[src/rtl/bp_pht_scheduler.sv]
// Single-port PHT owner: arbitrates fetch lookups against FIFO-buffered 2-bit counter
// training (read-modify-write). Defining BP_PHT_STATS_EN adds lookup/update/stall counters.
module bp_pht_scheduler #(
  parameter int IDX_W      = 8,
  parameter int FIFO_DEPTH = 4,
  parameter int STARVE_MAX = 7
) (
  input  logic             clk,
  input  logic             rst,
  input  logic             lookup_valid,
  input  logic [IDX_W-1:0] lookup_idx,
  output logic             lookup_ready,
  output logic             pred_valid,
  output logic [1:0]       pred_ctr,
  output logic             pred_taken,
  input  logic             upd_valid,
  input  logic [IDX_W-1:0] upd_idx,
  input  logic             upd_taken,
  output logic             upd_ready,
  output logic             mem_en,
  output logic             mem_we,
  output logic [IDX_W-1:0] mem_addr,
  output logic [1:0]       mem_wdata,
  input  logic [1:0]       mem_rdata,
  output logic             init_done
`ifdef BP_PHT_STATS_EN
  ,
  output logic [31:0]      stat_lookups,
  output logic [31:0]      stat_updates,
  output logic [31:0]      stat_stalls
`endif
);

  localparam int PTR_W = $clog2(FIFO_DEPTH);
  localparam int CNT_W = PTR_W + 1;
  localparam int ST_W  = $clog2(STARVE_MAX + 1);

  typedef enum logic [1:0] {S_INIT, S_IDLE, S_UPD_WR} state_t;

  state_t             state_q, state_d;
  logic [IDX_W-1:0]   init_addr_q, init_addr_d;
  logic               init_done_q, init_done_d;
  logic               pred_valid_q, pred_valid_d;
  logic [PTR_W-1:0]   wr_ptr_q, wr_ptr_d, rd_ptr_q, rd_ptr_d;
  logic [CNT_W-1:0]   count_q, count_d;
  logic [ST_W-1:0]    starve_q, starve_d;
  logic [IDX_W-1:0]   fifo_idx_q [FIFO_DEPTH];
  logic               fifo_tkn_q [FIFO_DEPTH];

  logic             fifo_full, fifo_empty, force_upd, grant, push, pop, head_tkn;
  logic [IDX_W-1:0] head_idx;
  logic [1:0]       new_ctr;

  assign fifo_full  = (count_q == CNT_W'(FIFO_DEPTH));
  assign fifo_empty = (count_q == '0);
  assign force_upd  = fifo_full || ((starve_q == ST_W'(STARVE_MAX)) && !fifo_empty);
  assign lookup_ready = !rst && (state_q == S_IDLE) && !force_upd;
  assign upd_ready    = !rst && init_done_q && !fifo_full;
  assign grant = lookup_valid && lookup_ready;
  assign push  = upd_valid && upd_ready;
  assign pop   = !rst && (state_q == S_UPD_WR);
  assign head_idx = fifo_idx_q[rd_ptr_q];
  assign head_tkn = fifo_tkn_q[rd_ptr_q];

  always_comb begin
    if (head_tkn) new_ctr = (mem_rdata == 2'd3) ? 2'd3 : mem_rdata + 2'd1;
    else          new_ctr = (mem_rdata == 2'd0) ? 2'd0 : mem_rdata - 2'd1;
  end

  always_comb begin
    state_d      = state_q;
    init_addr_d  = init_addr_q;
    init_done_d  = init_done_q;
    pred_valid_d = grant;
    starve_d     = starve_q;
    wr_ptr_d     = push ? wr_ptr_q + PTR_W'(1) : wr_ptr_q;
    rd_ptr_d     = pop ? rd_ptr_q + PTR_W'(1) : rd_ptr_q;
    count_d      = count_q + CNT_W'(push) - CNT_W'(pop);
    mem_en       = 1'b0;
    mem_we       = 1'b0;
    mem_addr     = '0;
    mem_wdata    = 2'b00;
    // Outputs stay quiet while rst is high; the flops themselves reset on the edge.
    if (!rst) begin
      case (state_q)
        S_INIT: begin
          mem_en      = 1'b1;
          mem_we      = 1'b1;
          mem_addr    = init_addr_q;
          mem_wdata   = 2'b01;
          init_addr_d = init_addr_q + IDX_W'(1);
          if (init_addr_q == '1) begin
            state_d     = S_IDLE;
            init_done_d = 1'b1;
          end
        end
        S_IDLE: begin
          if (grant) begin
            mem_en   = 1'b1;
            mem_addr = lookup_idx;
            if (!fifo_empty && (starve_q != ST_W'(STARVE_MAX))) starve_d = starve_q + ST_W'(1);
          end else if (!fifo_empty) begin
            mem_en   = 1'b1;
            mem_addr = head_idx;
            state_d  = S_UPD_WR;
          end
        end
        S_UPD_WR: begin
          mem_en    = 1'b1;
          mem_we    = 1'b1;
          mem_addr  = head_idx;
          mem_wdata = new_ctr;
          starve_d  = '0;
          state_d   = S_IDLE;
        end
        default: state_d = S_INIT;
      endcase
    end
  end

  always_ff @(posedge clk) begin
    if (rst) begin
      state_q      <= S_INIT;
      init_addr_q  <= '0;
      init_done_q  <= 1'b0;
      pred_valid_q <= 1'b0;
      wr_ptr_q     <= '0;
      rd_ptr_q     <= '0;
      count_q      <= '0;
      starve_q     <= '0;
    end else begin
      state_q      <= state_d;
      init_addr_q  <= init_addr_d;
      init_done_q  <= init_done_d;
      pred_valid_q <= pred_valid_d;
      wr_ptr_q     <= wr_ptr_d;
      rd_ptr_q     <= rd_ptr_d;
      count_q      <= count_d;
      starve_q     <= starve_d;
      if (push) begin
        fifo_idx_q[wr_ptr_q] <= upd_idx;
        fifo_tkn_q[wr_ptr_q] <= upd_taken;
      end
    end
  end

  assign init_done  = init_done_q && !rst;
  assign pred_valid = pred_valid_q && !rst;
  assign pred_ctr   = pred_valid ? mem_rdata : 2'b00;
  assign pred_taken = pred_ctr[1];

`ifdef BP_PHT_STATS_EN
  logic [31:0] stat_lookups_q, stat_updates_q, stat_stalls_q;

  always_ff @(posedge clk) begin
    if (rst) begin
      stat_lookups_q <= '0;
      stat_updates_q <= '0;
      stat_stalls_q  <= '0;
    end else begin
      if (grant) stat_lookups_q <= stat_lookups_q + 32'd1;
      if (pop)   stat_updates_q <= stat_updates_q + 32'd1;
      if (lookup_valid && !lookup_ready && init_done_q) stat_stalls_q <= stat_stalls_q + 32'd1;
    end
  end

  assign stat_lookups = stat_lookups_q;
  assign stat_updates = stat_updates_q;
  assign stat_stalls  = stat_stalls_q;
`endif

endmodule

[config.mk]
export PLATFORM = ihp-sg13g2
export DESIGN_NAME = bp_pht_scheduler
export DESIGN_NICKNAME = d
export VERILOG_FILES = /design/src/rtl/bp_pht_scheduler.sv
export SDC_FILE = /design/constraint.sdc
export NUM_CORES = 1
export LEC_CHECK = 0
export ABC_AREA = 1
export BUFFER_PORTS_ARGS = -buffer_cell sg13g2_buf_2
export CORE_ASPECT_RATIO = 0.6
export CORE_MARGIN = 25
export CORE_UTILIZATION = 58
export CTS_CLUSTER_SIZE = 7
export DETAILED_ROUTE_END_ITERATION = 12
export PLACE_DENSITY_LB_ADDON = 0.05
export RECOVER_POWER = 25
export SETUP_SLACK_MARGIN = 0.4
export SYNTH_ARGS = -nofsm -noshare
export SYNTH_HDL_FRONTEND = slang
export SYNTH_SLANG_ARGS = --single-unit
[constraint.sdc]
create_clock -name clk -period 1.4 [get_ports clk]
set_input_delay 0.14 -clock clk [delete_from_list [all_inputs] [get_ports clk]]
set_output_delay 0.14 -clock clk [all_outputs]
set_load 0.02 [all_outputs]
==> results.md, run 1 <==
- Global Route Usage Sum: under 10%
- # Taps: 0
- Rows: 19
- Post-Syn Area per Cell: ~15 um2
- Status: finished with violations
- Max Slew Vio Count: 0
- Critical path fanouts, max: 8
- Final min period: 1675 ps
- CP endpoint kind: output pin
- Max Cap Viol: 0
- Hold Path Class: primary input to flop
- Metal2 Use GR: between 20% and 30%
- CTS tree: built
- Placeable Area: 0.009067 mm2
- Failing checks: fanout limit, setup timing
- Pwr dens: about 480 mW/mm2
- Remaining antenna violation count: 0
- Clock Path Buffers: 2
- Hold Path Sink: fifo_idx_q[2][2]
- Critical-path top delay cell: dfrbpq_1
- Count leader, synth: o21ai_1
- Reg2reg start: init_done_q
- Diode count: 0
- Critical Path RT: 1260 ps
- Mux cell area share after synthesis: 0%
- Total die area: 0.02234 mm2
- Metal3 GRT Util: 13.51%
- Unrepaired setup endpoints after global routing: yes
- Htree depth: 4
- Routed vias/inst: 6.320
- Sequential cell area: 0.002963 mm2
- Fin. Hold Viols: 0
- Xor/xnor cell area share of the yosys netlist: less than 1%
- Yosys top cell area share: 52.36%
- Setup CP Type: flop to output pin
- Worst skew pair latency: 340 ps
- # fillers: 207
- # port buffers: 41
- Syn Inst Count: about 380
- Fin util: between 90% and 100%
- Synth warn: 1
- Largest family of logic cells by synthesized area: simple AND/OR/NAND/NOR gates
- Router iterations before antenna repair: 4
- Sequential area share after synthesis: 52.36%
- Setup skew after layout: 9.710 ps
- Clock root cell: buf_4
- Pleak: approximately 0.14 uW
- Grt ovf: 0
- Multi-input gate area: 0.002437 mm2
- CP Cell Sequence: nand3_1 -> nor2_2 -> nor3_2 -> nand2_2 -> nand3_1 -> nand2_2 -> buf_8 -> nand2_1 -> a21oi_2 -> buf_8
- Reg clk slew, reported paths: around 30 ps
- Clock sink count: 60
- WL/cell: 29.66 um
- Final Worst Setup Slack: -274.7 ps
- Vias in the first global route: 3,235
- Worst Hold Launch: upd_idx[2]
- Top_reg_cell synth: dfrbpq_1
- WHS Path Cells: 3
- Total Wirelength: 17,320 um
- GPL Wtd Cong: 0.5155
- Post-detail-place hpwl: 8470 um
- Post-synthesis instance area: between 0.005 and 0.006 mm2
- Distinct cells, synth: 27
- Worst slew pin tran: 284.0 ps
- Post-synthesis compound-gate area fraction: 16.42%
- Simple-Gate Fraction of Synth Area: around 23%
- Initial antenna violation count: 0
- Global-route wire length before repair: 21,500 um
- IR drop worst, VDD: 6.425 mV
- Initial DRC count: 357
- Die W: 177.0 um
- Synth top area cells: dfrbpq_1 52%, o21ai_1 11%, nand2_1 7.2%
- Final period util: 119.6%
- Metal4 GRT Util: 0.1011%
- Slowest stage delay, CP: 200 ps
- Synth area leader: dfrbpq_1
- WP data arrival: approximately 1500 ps
- Starting Density: 61.92%
- R2R setup slack: 50 ps
- Total Power: about 4000 uW
- Gr busiest metal: Metal2
- Startpoint Class: flop
- Endpoints failing setup: 12
- DRC violation count after routing: 0
- Largest net degree at the start of global routing: 17
- Pins over their fanout limit: 1
- Nets@finish: 594
- Clock buffer count from CTS: 17
- Hold Slack: 47.79 ps
- Most frequent cells after synthesis: 65 x o21ai_1, 60 x dfrbpq_1, 56 x nand2_1
- Share of cells above drive strength 1: approximately 30%
- Area Growth Syn to Fin: 48.90%
- Vias post-DR: 3,691
- Worst Reg2Reg Path Length in Cells: 12
- Synth Register Bits: 60
- Crit Reg-Reg Endpoint: wr_ptr_q[0]
- I/O pins: 42
- Slew headroom: 88.67%
- Fmax: between 0.5 and 0.6 GHz
- Die H: ~130 um
[where the power goes]
part | total, uW | switching [uW] | internal [uW]
Combinational | 155 | 97.1 | 57.4
Sequential | 2360 | 9.45 | 2350
Clock | 1540 | 581 | 958
Total | 4050 | 687 | 3360
[worst max-delay path: cells and delay by family (launching register included)]
family                 cells  cell delay (ps)
and+or+nand+nor            7              700
DFF                        1              200
buffers and inverters      2              200
AOI/OAI and AO/OA          1               90
[worst max-delay path by stage]
stage,cells after the start,from,end
final,10,starve_q[2],mem_addr[6]
after global routing,10,starve_q[2],mem_addr[1]
after CTS,10,starve_q[0],mem_addr[4]
after detailed placement,9,count_q[1],mem_addr[4]
after global placement,10,state_q[0],mem_addr[0]
after floorplan,8,count_q[0],mem_addr[0]
[sequential cells by signal (all words and copies together), names as in the netlist, named ones only]
| signal | count |
|---|---|
| fifo_idx_q | 32 |
| init_addr_q | 8 |
| fifo_tkn_q | 4 |
| count_q | 3 |
| starve_q | 3 |
| rd_ptr_q | 2 |
| state_q | 2 |
| wr_ptr_q | 2 |
| init_done_q | 1 |
| pred_valid_q | 1 |
[cell type report]
| class | instances | area share [%] |
|---|---|---|
| repair buffers | 132 | 20.99 |
| multi-input cells | 252 | 29.15 |
| clock inverters | 4 | 0.2605 |
| clock buffers | 28 | 5.644 |
| tie cells | 60 | 5.209 |
| inverters | 48 | 3.299 |
| flip-flops and latches | 60 | 35.45 |
[cell families after synthesis]
logic type / count (synthesis)
other: 1
AND/OR/NAND/NOR: 150
flip-flops: 60
buffers and inverters: 62
XOR/XNOR: 2
AO/OA/AOI/OAI: 100
[cell usage in the layout (no fill, tap or decap), types with 9 or more instances in the layout]
cell      instances
nor2_2           11
dfrbpq_1         47
nor3_2            9
nor2_1           23
nand2_2          28
tiehi            60
buf_2            42
a21oi_2          12
nor2b_1          12
nand3_1          10
buf_1            62
buf_8            47
nand2_1          34
inv_1            46
nor3_1           14
o21ai_1          65
a21oi_1          16
dfrbpq_2         13
[what timing repair did]
action / in CTS / in global routing
hold buffers: 0 / 1
resized for setup: 82 / 42
setup buffers: 41 / 20
pin swaps: 31 / 26
endpoints found under the setup margin: 61 / 70
hold endpoints to repair: 0 / 1
[routing by layer]
layer   up-vias  routed length (um)
Metal5        -                  36
Metal2     1726                7946
Metal1     1619                   -
Metal3      339                7199
Metal4        7                2142
[through the flow]
| stage | cells | setup slack (ps) | TNS [ps] | cell area (um2) |
|---|---|---|---|---|
| after floorplan | 434 | 247.3 | 0 | 6151 |
| after global placement | 490 | 161.5 | 0 | 6561 |
| after detailed placement | 490 | 133.3 | 0 | 6561 |
| after CTS | 563 | -88.33 | -706.5 | 7902 |
| after global routing | 584 | -363.5 | -3453 | 8359 |
| final | 584 | -274.7 | -2444 | 8359 |
Note: power is estimated with default switching activity, not from simulation.
==> inputs of run 2 (changes only) <==
==> constraint.sdc (replaced) <==
create_clock -name clk -period 1.79 [get_ports clk]
set_input_delay 0.179 -clock clk [delete_from_list [all_inputs] [get_ports clk]]
set_output_delay 0.179 -clock clk [all_outputs]
set_load 0.02 [all_outputs]
==> run 2 against run 1 <==
  * The run ends with fanout limit unresolved
  * Die area did not move
  * Clock-buffer cell count fell by 11
  * First-iteration DRC count fell by 51%
  * Critical path depth rose by 7
  * Critical endpoint is now starve_q[0]
  * Largest cell class unchanged
  * Highest routed layer unchanged
==> results.md, run 2 (synthesis gave the netlist of run 1 again) <==
- Status: finished with violations (unchanged)
- Failing checks: fanout limit (was fanout limit, setup timing)
- Max Cap Viol: 0 (unchanged)
- Hold Path Class: primary input to flop (unchanged)
- Routed wire length on Metal3: 4979 um (was 7199 um)
- Pins over their fanout limit: 1 (unchanged)
- Post-detail-place hpwl: 8581 um (was 8470 um)
- Setup Total Neg Slack: 0 ps (was -2444 ps)
- Total Wirelength: 11,240 um (was 17,320 um)
- Final min period: 1582 ps
- Clock Path Buffers: 2 (unchanged)
- R2R setup slack: 210 ps (was 50 ps)
- Leading cell type in the layout, fill and taps excluded: o21ai_1 (unchanged)
- Metal2 WL: 5790 um (was 7946 um)
- Endpoints failing setup: 0 (was 12)
- Metal4 WL: 438 um (was 2142 um)
- Clock root cell: buf_4 (unchanged)
- Placeable Area: 0.009067 mm2 (unchanged)
- Largest net degree at the start of global routing: 17 (unchanged)
- Worst skew pair latency: 330 ps (was 340 ps)
- Clock sink count: 60 (unchanged)
- Worst slew pin tran: 228.6 ps (was 284.0 ps)
- Worst setup path end: starve_q[0] (was mem_addr[6])
- Router iterations before antenna repair: 4 (unchanged)
- Max reg flops: 32 (unchanged)
- Die W: 177.0 um (unchanged)
- Startpoint Class: flop (unchanged)
- Area Growth Syn to Fin: 26.44% (was 48.90%)
- Rows: 19 (unchanged)
- Share of cells above drive strength 1: 17.39% (was 30.65%)
- Vias post-DR: 2,891 (was 3,691)
- Htree depth: 4 (unchanged)
- Slew headroom: 90.88% (was 88.67%)
- Starting Density: 61.92% (unchanged)
- Final period util: 88.37%
- Diode count: 0 (unchanged)
- Die H: 126.2 um (unchanged)
- CP endpoint kind: flop (was output pin)
- Clock buffer count from CTS: 17 (unchanged)
- Setup CP Type: flop to flop (was flop to output pin)
- Worst Reg2Reg Path Length in Cells: 17 (was 12)
- Most frequent cells in the layout: 65 x o21ai_1, 60 x tiehi, 56 x dfrbpq_1 (was 65 x o21ai_1, 62 x buf_1, 60 x tiehi)
- Reg clk slew, reported paths: 30 ps (about the same)
- Setup skew after layout: 4.979 ps (was 9.710 ps)
- Vias in the first global route: 2,872 (was 3,235)
- Max Slew Vio Count: 0 (unchanged)
- Unrepaired setup endpoints after global routing: yes (unchanged)
- # fillers: 406 (was 207)
- DRC violation count after routing: 0 (unchanged)
- Global Route Usage Sum: 6.908% (was 8.533%)
- IR drop worst, VDD: 13.01 mV (was 6.425 mV)
- Remaining antenna violation count: 0 (unchanged)
- Fin. Hold Viols: 0 (unchanged)
- Fin util: 78.29% (was 92.20%)
- WP data arrival: 1780 ps (was 1530 ps)
- Initial DRC count: 174 (was 357)
- Top Registers: fifo_idx_q: 32 flops, init_addr_q: 8 flops, fifo_tkn_q: 4 flops (unchanged)
- Critical path startpoint: state_q[0] (was starve_q[2])
- Pleak: 0.1616 uW (was 0.1363 uW)
- Initial antenna violation count: 0 (unchanged)
- # Taps: 0 (unchanged)
- I/O pins: 42 (unchanged)
- Reg2reg start: state_q[0] (was init_done_q)
- Critical path fanouts, max: 3 (was 8)
- GPL Wtd Cong: 0.5057 (was 0.5155)
- Fmax: 0.6322 GHz
- Pwr dens: 422.5 mW/mm2 (was 484.4 mW/mm2)
- Total die area: 0.02234 mm2 (unchanged)
- Routed vias/inst: 5.465 (was 6.320)
- # port buffers: 41 (unchanged)
- Nets@finish: 550 (was 594)
- Largest Register: fifo_idx_q (unchanged)
- Critical Path RT: 1990 ps (was 1260 ps)
- Crit Reg-Reg Endpoint: starve_q[0] (was wr_ptr_q[0])
- Grt ovf: 0 (unchanged)
- WL/cell: 21.25 um (was 29.66 um)
- Global-route wire length before repair: 17,560 um (was 21,500 um)
- CTS tree: built (unchanged)
-- run 2: cell types whose count changed in the layout (fill, tap and decap cells not counted), moves of 9 or more --
cell | previous run | this run
nand2_2 | 28 | 8
nand2_1 | 34 | 54
buf_8 | 47 | 19
dfrbpq_2 | 13 | 4
buf_1 | 62 | 40
dfrbpq_1 | 47 | 56
-- run 2: worst max-delay path, stage by stage, from the launching register on --
cell,delay [ps]
dfrbpq_2,190
inv_1,40
nor2_2,70
nand2_2,80
nor4_2,160
buf_1,100
buf_1,70
buf_1,60
buf_1,70
buf_1,70
buf_1,60
buf_1,60
buf_1,60
buf_1,70
buf_1,70
buf_2,80
a21oi_2,60
nor3_2,80
-- run 2: worst min-delay path by stage --
stage                           startpoint                to  slack, ps  cells after the start
after floorplan           fifo_idx_q[2][0]  fifo_idx_q[2][0]        270                      2
after global placement    fifo_idx_q[0][3]  fifo_idx_q[0][3]        280                      2
after detailed placement  fifo_idx_q[0][3]  fifo_idx_q[0][3]        280                      2
after CTS                              rst       init_done_q         20                      2
after global routing                   rst       init_done_q          2                      2
final                                  rst       init_done_q         40                      2
-- run 2: final cells by class --
type                            count  area, um2  share of cell area, %
Multi-Input combinational cell    252       2257                  31.80
Timing Repair Buffer               88      780.2                  10.99
Inverter                           48      264.9                  3.732
Clock buffer                       17      391.9                  5.521
Tie cell                           60      435.5                  6.135
Clock inverter                      4      21.77                 0.3067
Sequential cell                    60       2947                  41.51
-- run 2: through the flow --
| step | setup WS [ps] | instances | cell area (um2) | power, uW | hold WS [ps] |
|---|---|---|---|---|---|
| 6_report | 208.2 | 529 | 7098 | 2999 | 37.02 |
| 4_1_cts | 228.2 | 524 | 6993 | 3004 | 22.19 |
| 3_5_place_dp | 338.7 | 483 | 6390 | 1945 | 282.2 |
| 5_1_grt | 83.66 | 529 | 7098 | 3092 | 2.363 |
| 3_3_place_gp | 361.6 | 483 | 6390 | 1943 | 278.1 |
| 2_1_floorplan | 556.0 | 434 | 6042 | 1914 | 267.4 |
-- run 2: where the power goes --
| group | internal (uW) | switching [uW] |
|---|---|---|
| Clock | 678 | 385 |
| Sequential | 1830 | 7.22 |
| Combinational | 36.8 | 57.9 |
-- run 2: layer usage --
| metal | track usage (%) | part of all wire [%] | vias to the layer above |
|---|---|---|---|
| Metal1 | - | - | 1533 |
| Metal2 | 16.33 | 52 | 1270 |
| Metal3 | 11.55 | 44 | 84 |
| Metal4 | 0.3234 | 3.9 | 4 |
| Metal5 | 0 | 0.30 | - |
-- run 2: what timing repair did --
action,in CTS,in global routing
endpoints found under the setup margin,9,23
setup buffers,20,5
hold endpoints to repair,0,0
pin swaps,7,9
gates resized for setup,15,15
hold buffers,0,0
